`config.mk`:
```
export PLATFORM = ihp-sg13g2
export DESIGN_NAME = uart_rx_ctrl
export DESIGN_NICKNAME = d
export VERILOG_FILES = /design/src/rtl/uart_rx_ctrl.sv
export SDC_FILE = /design/constraint.sdc
export NUM_CORES = 1
export LEC_CHECK = 0
export CORE_AREA = 20 20 95 98
export CTS_CLUSTER_SIZE = 7
export DETAILED_ROUTE_END_ITERATION = 8
export DIE_AREA = 0 0 115 118
export DONT_BUFFER_PORTS = 1
export PLACE_DENSITY = 0.67
export SLEW_MARGIN = 20
export SYNTH_ARGS = -nofsm -noshare
export SYNTH_HDL_FRONTEND = slang
export SYNTH_SLANG_ARGS = --single-unit
```
`constraint.sdc`:
```
create_clock -name clk -period 1.25 [get_ports clk]
set_input_delay 0.0625 -clock clk [delete_from_list [all_inputs] [get_ports clk]]
set_output_delay 0.0625 -clock clk [all_outputs]
set_load 0.03 [all_outputs]
```
`src/rtl/uart_rx_ctrl.sv`:
```
// uart_rx_ctrl
//   Frame controller for the UART receive path. Runs at 8x the baud rate,
//   detects a start bit on rx_in, steps the oversample phase (edge_cnt) that
//   feeds the majority-vote sampler, and acts on the sampler's voted bit at
//   each bit boundary (edge_cnt == 7). Deserialises the data word LSB first,
//   checks optional parity and the stop bit, and presents the word with a
//   one-cycle valid strobe plus sticky error flags.
//
// Ports
//   clk          in   receive clock, 8x baud
//   rst          in   asynchronous active-low reset
//   rx_in        in   serial line, idle high (used only for start detection)
//   par_en       in   frame carries a parity bit (latched at frame start)
//   par_typ      in   0 = even, 1 = odd parity (latched at frame start)
//   sampled_bit  in   voted bit from sampler, valid when edge_cnt == 7
//   edge_cnt     out  oversample phase to sampler
//   dat_samp_en  out  sampler enable; low clears sampler history
//   p_data       out  last good received word
//   data_valid   out  one-cycle strobe: p_data updated
//   par_err      out  parity mismatch on last frame
//   stp_err      out  stop bit sampled low on last frame
//   busy         out  frame in progress
module uart_rx_ctrl #(
  parameter int DATA_WIDTH = 8
) (
  input  logic                  clk,
  input  logic                  rst,
  input  logic                  rx_in,
  input  logic                  par_en,
  input  logic                  par_typ,
  input  logic                  sampled_bit,
  output logic [2:0]            edge_cnt,
  output logic                  dat_samp_en,
  output logic [DATA_WIDTH-1:0] p_data,
  output logic                  data_valid,
  output logic                  par_err,
  output logic                  stp_err,
  output logic                  busy
);

  typedef enum logic [2:0] {
    IDLE,
    START,
    DATA,
    PARITY,
    STOP
  } state_t;

  localparam logic [3:0] LAST_BIT = 4'(DATA_WIDTH - 1);

  state_t                  state;
  logic [3:0]              bit_cnt;
  logic [DATA_WIDTH-1:0]   shift_q;
  logic                    par_en_q;
  logic                    par_typ_q;
  logic                    boundary;

  assign boundary = (edge_cnt == 3'd7);

  always_ff @(posedge clk or negedge rst) begin
    if (!rst) begin
      state       <= IDLE;
      edge_cnt    <= '0;
      bit_cnt     <= '0;
      shift_q     <= '0;
      par_en_q    <= 1'b0;
      par_typ_q   <= 1'b0;
      dat_samp_en <= 1'b0;
      p_data      <= '0;
      data_valid  <= 1'b0;
      par_err     <= 1'b0;
      stp_err     <= 1'b0;
      busy        <= 1'b0;
    end else begin
      data_valid <= 1'b0;

      // edge_cnt stays at 0 in IDLE, so the first boundary after start
      // detection falls exactly 8 clocks later; the 7->0 wrap on the STOP
      // boundary leaves it at 0 for the return to IDLE.
      if (state == IDLE) edge_cnt <= '0;
      else               edge_cnt <= edge_cnt + 3'd1;

      case (state)
        IDLE: begin
          if (!rx_in) begin
            state       <= START;
            par_en_q    <= par_en;
            par_typ_q   <= par_typ;
            par_err     <= 1'b0;
            stp_err     <= 1'b0;
            bit_cnt     <= '0;
            busy        <= 1'b1;
            dat_samp_en <= 1'b1;
          end
        end

        START: begin
          if (boundary) begin
            if (sampled_bit) begin
              // false start: line went back high before mid-bit
              state       <= IDLE;
              busy        <= 1'b0;
              dat_samp_en <= 1'b0;
            end else begin
              state <= DATA;
            end
          end
        end

        DATA: begin
          if (boundary) begin
            shift_q <= {sampled_bit, shift_q[DATA_WIDTH-1:1]};
            bit_cnt <= bit_cnt + 4'd1;
            if (bit_cnt == LAST_BIT) state <= par_en_q ? PARITY : STOP;
          end
        end

        PARITY: begin
          if (boundary) begin
            par_err <= sampled_bit ^ (^shift_q) ^ par_typ_q;
            state   <= STOP;
          end
        end

        STOP: begin
          if (boundary) begin
            stp_err <= ~sampled_bit;
            if (sampled_bit && !par_err) begin
              p_data     <= shift_q;
              data_valid <= 1'b1;
            end
            state       <= IDLE;
            busy        <= 1'b0;
            dat_samp_en <= 1'b0;
          end
        end

        default: begin
          state       <= IDLE;
          busy        <= 1'b0;
          dat_samp_en <= 1'b0;
        end
      endcase
    end
  end

endmodule
```
==> qor.csv, run 1 <==
metric,value,unit
maximum VDD drop,8270,uV
DRT Wirelength,4.21,mm
Metal2 WL,2.18,mm
Total Power,0.00278,W
die width,115,um
max-fanout violation count,0,
"Largest stage delay, worst path",0.20,ns
cell area power density,945,nW/um2
share of layout cells above drive strength 1,13.4,%
final worst setup slack,0.0992,ns
"Seq/Total Area, Yosys",57.2,%
Fin Setup TNS,0,ns
clk sinks,32,
synthesized net count,135,
Initial Util,51.3,%
DR vias,972,
Final Wtd Congestion,0.501,
Hold WC Path Type,input port to flip-flop,
CTS H-tree lvls,3,
Worst-Skew Late Latency,0.22,ns
clk_skew,0.00509,ns
Wirelength per Cell,28.3,um
first-pass GRT wire length,6.61,mm
largest net degree at the start of global routing,33,
Register Area,1570,um2
commonest cells in the netlist,"32 x dfrbpq_1, 12 x mux2_1, 12 x o21ai_1, 10 x nor2_1, 10 x xnor2_1",
Yosys reg bits,32,
ranking of synthesized cells by area,"dfrbpq_1 57%, mux2_1 7.9%, xnor2_1 5.3%",
Post-synth top flop,dfrbpq_1,
Multi-input gate area,1040,um2
Slew Limit Fails,0,
area delta synth->final,7.35,%
status,completed,
clock root buffer,buf_4,
critical path class,flip-flop to flip-flop,
WL Metal3,1.97,mm
Slew HR,88.7,%
design area,2940,um2
CP Cell Sequence,buf_1 -> nand3_1 -> buf_4 -> a22oi_1 -> o21ai_1 -> mux2_1,
Final ANT Viol Nets,0,
DP HPWL,2.83,mm
Synth top area share,57.2,%
Die Area,13600,um2
worst endpoint required time,1.35,ns
DR DRC count,0,
ANT cells,0,
worst slew pin tran,0.283,ns
# IOs,22,
clk slew on worst S/H paths,0.04,ns
Nets,157,
Setup Viol. Count Final,0,
total global-route track usage,4.69,%
unique cell type count in the Yosys netlist,25,
Core Area,5340,um2
CP max-delay cell,o21ai_1,
Synth area leader,dfrbpq_1,
worst-path fanout max,5,
number of vias per cell,6.52,
CTS max path bufs,2,
drt pass-1 iters,4,
TritonCTS clock tree,built,
Resize count post-CTS,0,
Final Hold Vio Count,0,
Die Ht,118,um
Max Cap Viol,0,
leakage,167,nW
crit path DAT,1.25,ns
Metal4 WL,40,um
Final Cycle Share,92.1,%
num tapcells,0,
critical path endpoint category,flip-flop,
Layout fillers,277,
Mapped Area,2740,um2
Ys Warns,1,
CP startpoint kind,flip-flop,
initial antenna violation count,0,
Port Buffers,0,
Rows,19,
pre-CTS WS,0.0758,ns
RSZ-0062 raised after global routing,no,
total CTS buffers,9,
average size of a mapped cell,21.3,um2
most frequent cell after synthesis,dfrbpq_1,
minimum clock period after layout,1.15,ns
max frequency,869,MHz
Cells after Synth,129,
initial drt markers,52,
Placed Area,2680,um2
vias in the first global route,1003,
Overflow after GRT,0,
## metal layers
metal / GRT usage (%) / up-vias / part of all wire, %
Metal5: 0 / - / 0.55
Metal4: 0 / 2 / 0.95
Metal3: 7.41 / 10 / 47
Metal2: 11.8 / 448 / 52
Metal1: - / 512 / -
## path summary, 6_finish.rpt
kind / start / end / slack (ns) / cells after the start
worst max register to register: edge_cnt[0]$_DFF_PN0_ / state[0]$_DFFE_PN0P_ / 0.1 / 6
max in group asynchronous: rst / p_data[2]$_DFFE_PN0P_ / 0.24 / 4
worst min register to register: bit_cnt[3]$_DFFE_PN0P_ / bit_cnt[3]$_DFFE_PN0P_ / 0.31 / 1
min in group asynchronous: rst / shift_q[6]$_DFFE_PN0P_ / 0.46 / 2
worst min-delay path: sampled_bit / p_data[7]$_DFFE_PN0P_ / 0.07 / 3
worst max-delay path: edge_cnt[0]$_DFF_PN0_ / state[0]$_DFFE_PN0P_ / 0.1 / 6
## timing repair
action / CTS / global route
hold endpoints to repair: 35 / 1
hold buffers: 4 / 1
setup buffers: 0 / 1
setup endpoints to repair: 0 / 3
## final cells by class
type,instances,area share [%]
multi-input combinational,87,35.5
clock buffer,9,4.44
timing repair buffer,18,6.29
sequential,32,53.3
inverter,3,0.555
## registers in the layout, indices dropped and copies added (netlist names)
register and flops:
state 3, par_en_q 1, edge_cnt 3, bit_cnt 4, par_err 1, data_valid 1, shift_q 8, busy 1
stp_err 1, par_typ_q 1, p_data 8
## power breakdown
part           switching, W  internal (W)
combinational      0.000322      0.000229
sequential         0.000117       0.00161
clock              0.000238      0.000263
total              0.000677       0.00210
## cell usage in the layout, fill, tap and decap left out, types with 6 or more instances in the layout
cell type / instances
buf_4: 10
dfrbpq_1: 32
xnor2_1: 10
nand2_1: 6
mux2_2: 6
buf_1: 11
nor2_1: 10
nand3_1: 9
mux2_1: 12
o21ai_1: 12
## per-stage QoR
step                      hold slack [ns]  std cells  utilization (%)
after detailed placement            0.169        129             50.2
after global placement              0.165        129             50.2
after CTS                         0.00168        142             53.8
after floorplan                     0.158        129                -
final                              0.0667        149             55.1
after global routing               0.0559        149             55.1
## critical path: cells and delay by family, from the launching register on
| kind | cells | cell delay (ns) |
|---|---|---|
| buffers and inverters | 2 | 0.29 |
| AOI/OAI and AO/OA | 2 | 0.28 |
| muxes | 1 | 0.20 |
| DFF | 1 | 0.18 |
| and+or+nand+nor | 1 | 0.09 |
## logic make-up after synthesis
logic type | share of synthesized area [%]
AND/OR/NAND/NOR | 12.8
multiplexers | 12.3
flip-flops | 57.2
buffers and inverters | 4.77
XOR/XNOR | 6.88
AO/OA/AOI/OAI | 6.02
(Power assumes the default switching activity.)
==> run 2, diff against run 1 <==
--- a/config.mk
+++ b/config.mk
@@ -5,12 +5,12 @@
 export SDC_FILE = /design/constraint.sdc
 export NUM_CORES = 1
 export LEC_CHECK = 0
-export CORE_AREA = 20 20 95 98
+export CORE_AREA = 20 20 89 92
 export CTS_CLUSTER_SIZE = 7
 export DETAILED_ROUTE_END_ITERATION = 8
-export DIE_AREA = 0 0 115 118
+export DIE_AREA = 0 0 109 112
 export DONT_BUFFER_PORTS = 1
-export PLACE_DENSITY = 0.67
+export PLACE_DENSITY = 0.78
 export SLEW_MARGIN = 20
 export SYNTH_ARGS = -nofsm -noshare
 export SYNTH_HDL_FRONTEND = slang
==> run 2 against run 1 <==
Core utilization rose by 6.4 points. Clock skew up 0.0040 ns. Via count up 1.0%. First-iteration DRC count is 110% higher. Critical path depth fell by 1. Critical endpoint unchanged.
==> qor.csv, run 2 (synthesized netlist as in run 1, its figures left out) <==
metric,value,unit,change
total CTS buffers,9,,unchanged
clk sinks,32,,unchanged
Final Wtd Congestion,0.514,,+2.6%
Initial Util,58.7,%,+7.4 points
max frequency,856,MHz,-1.4%
Hold WS,0.0458,ns,-0.0209 ns
crit path DAT,1.28,ns,+0.03 ns
DR DRC count,0,,unchanged
status,completed,,
Max Cap Viol,0,,unchanged
leakage,128,nW,-23%
Metal4 WL,79,um,+98%
Worst-Skew Late Latency,0.24,ns,+0.02 ns
DR vias,982,,+1.0%
worst-path fanout max,4,,-1
Core Area,4670,um2,-13%
Die Ht,112,um,-5.1%
Final ANT Viol Nets,0,,unchanged
TritonCTS clock tree,built,,
Total Power,0.00263,W,-5.5%
drt pass-1 iters,4,,unchanged
CP startpoint kind,flip-flop,,
# IOs,22,,unchanged
num tapcells,0,,unchanged
critical path class,flip-flop to flip-flop,,
DP HPWL,2.90,mm,+2.2%
Metal2 WL,2.20,mm,+0.78%
largest net degree at the start of global routing,33,,unchanged
share of layout cells above drive strength 1,12.8,%,-0.58 points
number of vias per cell,6.64,,+1.7%
Die Area,12200,um2,-10%
biggest regs,"p_data: 8 flops, shift_q: 8 flops, bit_cnt: 4 flops",,
Final Cycle Share,93.4,%,+1.3 points
Slew HR,88.4,%,-0.29 points
DRT Wirelength,4.13,mm,-2.0%
area delta synth->final,4.70,%,
worst slew pin tran,0.290,ns,+0.00717 ns
clock root buffer,buf_2,,
Hold WC Path Type,input port to flip-flop,,
die width,109,um,-5.2%
initial drt markers,110,,+110%
Rows,18,,-1
total global-route track usage,4.95,%,+0.26 points
CTS max path bufs,2,,unchanged
clk slew on worst S/H paths,0.05,ns,about the same
minimum clock period after layout,1.17,ns,+0.0168 ns
Wirelength per Cell,27.9,um,-1.4%
Nets,156,,-0.64%
maximum VDD drop,5420,uV,-34%
Final Hold Vio Count,0,,unchanged
Port Buffers,0,,unchanged
critical path endpoint category,flip-flop,,
initial antenna violation count,0,,unchanged
first-pass GRT wire length,6.31,mm,-4.5%
ANT cells,0,,unchanged
cell area power density,915,nW/um2,-3.1%
worst endpoint required time,1.37,ns,+0.02 ns
CTS H-tree lvls,3,,unchanged
clk_skew,0.00906,ns,+0.00397 ns
"commonest non-fill, non-tap cells in the layout","32 x dfrbpq_1, 12 x o21ai_1, 12 x mux2_1, 12 x buf_1",,
Setup Viol. Count Final,0,,unchanged
max-fanout violation count,0,,unchanged
vias in the first global route,974,,-2.9%
"most common cell after layout, fill and taps aside",dfrbpq_1,,
Overflow after GRT,0,,unchanged
WL Metal3,1.85,mm,-6.1%
Slew Limit Fails,0,,unchanged
run 2: per-stage QoR:
stage / TNS (ns) / cells / util [%] / area (um2) / setup WS, ns
after floorplan: 0 / 129 / - / 2740 / 0.124
after global placement: 0 / 129 / 57.4 / 2680 / 0.145
after detailed placement: 0 / 129 / 57.4 / 2680 / 0.0795
after CTS: 0 / 142 / 60.5 / 2830 / 0.0543
after global routing: -0.0343 / 148 / 61.5 / 2870 / -0.0183
final: 0 / 148 / 61.5 / 2870 / 0.0824
run 2: what timing repair did:
action                     in CTS  in global routing
hold endpoints to repair       36                  0
hold buffers                    4                  0
resized for setup               0                  0
setup buffers                   0                  1
setup endpoints to repair       0                  3
run 2: area by class of cell:
cell class / instances / area, um2
Clock buffer: 9 / 81.6
Fill cell: 226 / 1800
Inverter: 3 / 16.3
Multi-Input combinational cell: 87 / 1040
Sequential cell: 32 / 1570
Timing Repair Buffer: 17 / 161
run 2: final timing paths:
path	slack [ns]	to	startpoint	cells after the start
setup / recovery	0.08	state[0]$_DFFE_PN0P_	edge_cnt[1]$_DFF_PN0_	5
hold / removal	0.05	p_data[7]$_DFFE_PN0P_	sampled_bit	3
setup reg to reg	0.08	state[0]$_DFFE_PN0P_	edge_cnt[1]$_DFF_PN0_	5
hold reg to reg	0.32	bit_cnt[3]$_DFFE_PN0P_	bit_cnt[3]$_DFFE_PN0P_	1
max in group asynchronous	0.26	bit_cnt[1]$_DFFE_PN0P_	rst	4
min in group asynchronous	0.44	shift_q[3]$_DFFE_PN0P_	rst	2
run 2: worst max-delay path: stages, from the launching register on:
cell and delay (ns):
dfrbpq_1 0.20, buf_1 0.20, nand3_1 0.21, a22oi_1 0.15, o21ai_1 0.13, mux2_1 0.16
run 2: report_power, final:
| group | switching, W | internal [W] |
|---|---|---|
| Combinational | 0.000320 | 0.000226 |
| Clock | 0.000209 | 0.000140 |
| Sequential | 0.000125 | 0.00161 |
| Total | 0.000653 | 0.00197 |
run 2: metal layers:
metal,part of all wire (%),global-route usage (%),vias up
Metal3,45,7.58,14
Metal5,0,0,-
Metal4,1.9,0,0
Metal2,53,13.0,462
Metal1,-,-,506
==> run 3, diff against run 2 <==
--- a/config.mk
+++ b/config.mk
@@ -5,12 +5,12 @@
 export SDC_FILE = /design/constraint.sdc
 export NUM_CORES = 1
 export LEC_CHECK = 0
-export CORE_AREA = 20 20 89 92
+export CORE_AREA = 20 20 92 95
 export CTS_CLUSTER_SIZE = 7
 export DETAILED_ROUTE_END_ITERATION = 8
-export DIE_AREA = 0 0 109 112
+export DIE_AREA = 0 0 112 115
 export DONT_BUFFER_PORTS = 1
-export PLACE_DENSITY = 0.78
+export PLACE_DENSITY = 0.75
 export SLEW_MARGIN = 20
 export SYNTH_ARGS = -nofsm -noshare
 export SYNTH_HDL_FRONTEND = slang
==> constraint.sdc (replaced) <==
create_clock -name clk -period 1 [get_ports clk]
set_input_delay 0.05 -clock clk [delete_from_list [all_inputs] [get_ports clk]]
set_output_delay 0.05 -clock clk [all_outputs]
set_load 0.03 [all_outputs]
==> run 3 against run 2 <==
The flow now finishes with violations (max-fanout violations). Non-clock buffer count rose by 19. Via count rose by 8.1%. First-iteration DRC count down 16%. Maximum frequency up 18%. Final area is 11% higher. Power increased by 40%. Sequential share of layout area shrank 4.9 points. Register-to-register slack worse by 0.07 ns. Clock-buffer cell count rose by 7. Critical path type unchanged.
==> qor.csv, run 3 (synthesized netlist as in run 1, its figures left out) <==
metric,value,unit,change
Die Ht,115,um,+2.7%
Hold WC Path Type,input port to async pin,,
DR vias,1062,,+8.1%
Register Area,1580,um2,+0.58%
vias in the first global route,1137,,+17%
maximum VDD drop,8660,uV,+60%
max-fanout violation count,1,,+1
Overflow after GRT,0,,unchanged
worst endpoint required time,1.11,ns,-0.26 ns
leakage,144,nW,+12%
Initial Util,53.4,%,-5.3 points
Hold WS,0.0255,ns,-0.0204 ns
Nets,175,,+12%
max frequency,1010,MHz,+18%
Wirelength per Cell,25.8,um,-7.5%
critical path class,flip-flop to flip-flop,,
num tapcells,0,,unchanged
Slew Limit Fails,0,,unchanged
die width,112,um,+2.8%
biggest regs,"p_data: 8 flops, shift_q: 8 flops, bit_cnt: 4 flops",,
Core Area,5140,um2,+10%
clock root buffer,buf_4,,
drt pass-1 iters,4,,unchanged
final std cells w/o fill,174,,+18%
initial drt markers,92,,-16%
DRT Wirelength,4.49,mm,+8.8%
Slew HR,89.7,%,+1.2 points
Die Area,12900,um2,+5.5%
worst slew pin tran,0.258,ns,-0.0313 ns
clk slew on worst S/H paths,0.04,ns,about the same
RSZ-0062 raised after global routing,yes,,
Worst-Skew Late Latency,0.22,ns,-0.02 ns
Layout fillers,248,,+9.7%
placed cell count,146,,+13%
critical path endpoint category,flip-flop,,
Port Buffers,0,,unchanged
DR DRC count,0,,unchanged
pre-CTS WS,-0.0442,ns,-0.124 ns
"most common cell after layout, fill and taps aside",buf_1,,
# IOs,22,,unchanged
"commonest non-fill, non-tap cells in the layout","34 x buf_1, 27 x dfrbpq_1, 12 x o21ai_1, 12 x mux2_1",,
number of vias per cell,6.10,,-8.0%
Metal4 WL,263,um,+230%
crit path DAT,1.10,ns,-0.18 ns
Fin Setup TNS,0,ns,unchanged
CTS H-tree lvls,3,,unchanged
initial antenna violation count,0,,unchanged
DP HPWL,3.16,mm,+9.0%
Final Wtd Congestion,0.500,,-2.7%
Rows,19,,+1
CP startpoint kind,flip-flop,,
Total Power,0.00368,W,+40%
CTS max path bufs,2,,unchanged
Final Hold Vio Count,0,,unchanged
TritonCTS clock tree,built,,
minimum clock period after layout,0.990,ns,-0.177 ns
share of layout cells above drive strength 1,17.2,%,+4.4 points
WL Metal3,1.89,mm,+2.3%
Max Cap Viol,0,,unchanged
Multi-input gate area,1040,um2,unchanged
area delta synth->final,15.8,%,
Final ANT Viol Nets,0,,unchanged
total global-route track usage,5.59,%,+0.64 points
Metal2 WL,2.33,mm,+5.7%
failing checks,max-fanout violations,,
worst-path fanout max,6,,+2
status,"complete, but fails checks",,
clk sinks,32,,unchanged
Final Cycle Share,99.0,%,+5.6 points
final worst setup slack,0.00962,ns,-0.0728 ns
ANT cells,0,,unchanged
total CTS buffers,9,,unchanged
first-pass GRT wire length,7.37,mm,+17%
largest net degree at the start of global routing,33,,unchanged
clk_skew,0.00519,ns,-0.00387 ns
Setup Viol. Count Final,0,,unchanged
cell area power density,1160,nW/um2,+27%
-- run 3: cell count changes in the layout (fill, tap and decap cells not counted) --
cell / delta
buf_8: +1
buf_16: +1
and3_2: +1
dfrbpq_1: -5
buf_1: +22
and3_1: -1
dfrbpq_2: +5
buf_4: +10
buf_2: -7
dlygate4sd3_1: -1
-- run 3: power by group --
part           internal, W  switching [W]
Sequential         0.00203       0.000101
Clock             0.000407       0.000304
Combinational     0.000358       0.000485
-- run 3: final timing paths --
path | depth (start not counted) | end | startpoint | slack [ns]
max | 6 | state[0]$_DFFE_PN0P_ | state[1]$_DFFE_PN0P_ | 0.01
min | 1 | state[0]$_DFFE_PN0P_ | rst | 0.03
max reg2reg | 6 | state[0]$_DFFE_PN0P_ | state[1]$_DFFE_PN0P_ | 0.01
min reg2reg | 1 | bit_cnt[3]$_DFFE_PN0P_ | bit_cnt[3]$_DFFE_PN0P_ | 0.32
max in group asynchronous | 1 | p_data[2]$_DFFE_PN0P_ | rst | 0.94
min in group clk | 3 | data_valid$_DFF_PN0_ | sampled_bit | 0.03
-- run 3: metrics by stage --
step           area [um2]  utilization (%)
6_report             3170             61.8
5_1_grt              3170             61.8
4_1_cts              3130             61.0
3_5_place_dp         2830             55.1
3_3_place_gp         2830             55.1
2_1_floorplan        2750                -
-- run 3: layout make-up --
| type | count | share of cell area (%) |
|---|---|---|
| multi-input combinational | 87 | 32.9 |
| clock buffer | 16 | 5.72 |
| timing repair buffer | 36 | 11.2 |
| sequential | 32 | 49.7 |
| inverter | 3 | 0.515 |
-- run 3: per-layer routing --
metal | vias up | global-route usage, % | share of wire [%]
Metal3 | 46 | 7.89 | 42
Metal4 | 2 | 0.236 | 5.9
Metal1 | 560 | - | -
Metal2 | 454 | 15.4 | 52
Metal5 | - | 0 | 0.20
-- run 3: critical path, cell delays in order (launching register included) --
cell      delay (ns)
dfrbpq_2        0.22
buf_1           0.08
nor2_1          0.06
nor2_1          0.06
a22oi_1         0.06
o21ai_1         0.19
mux2_1          0.20
-- run 3: timing repair --
action | CTS | global route
endpoints found under the setup margin | 11 | 16
resized for setup | 2 | 3
setup buffers | 9 | 0
endpoints found under the hold margin | 36 | 32
hold buffers | 3 | 1
pin swaps | 5 | 7
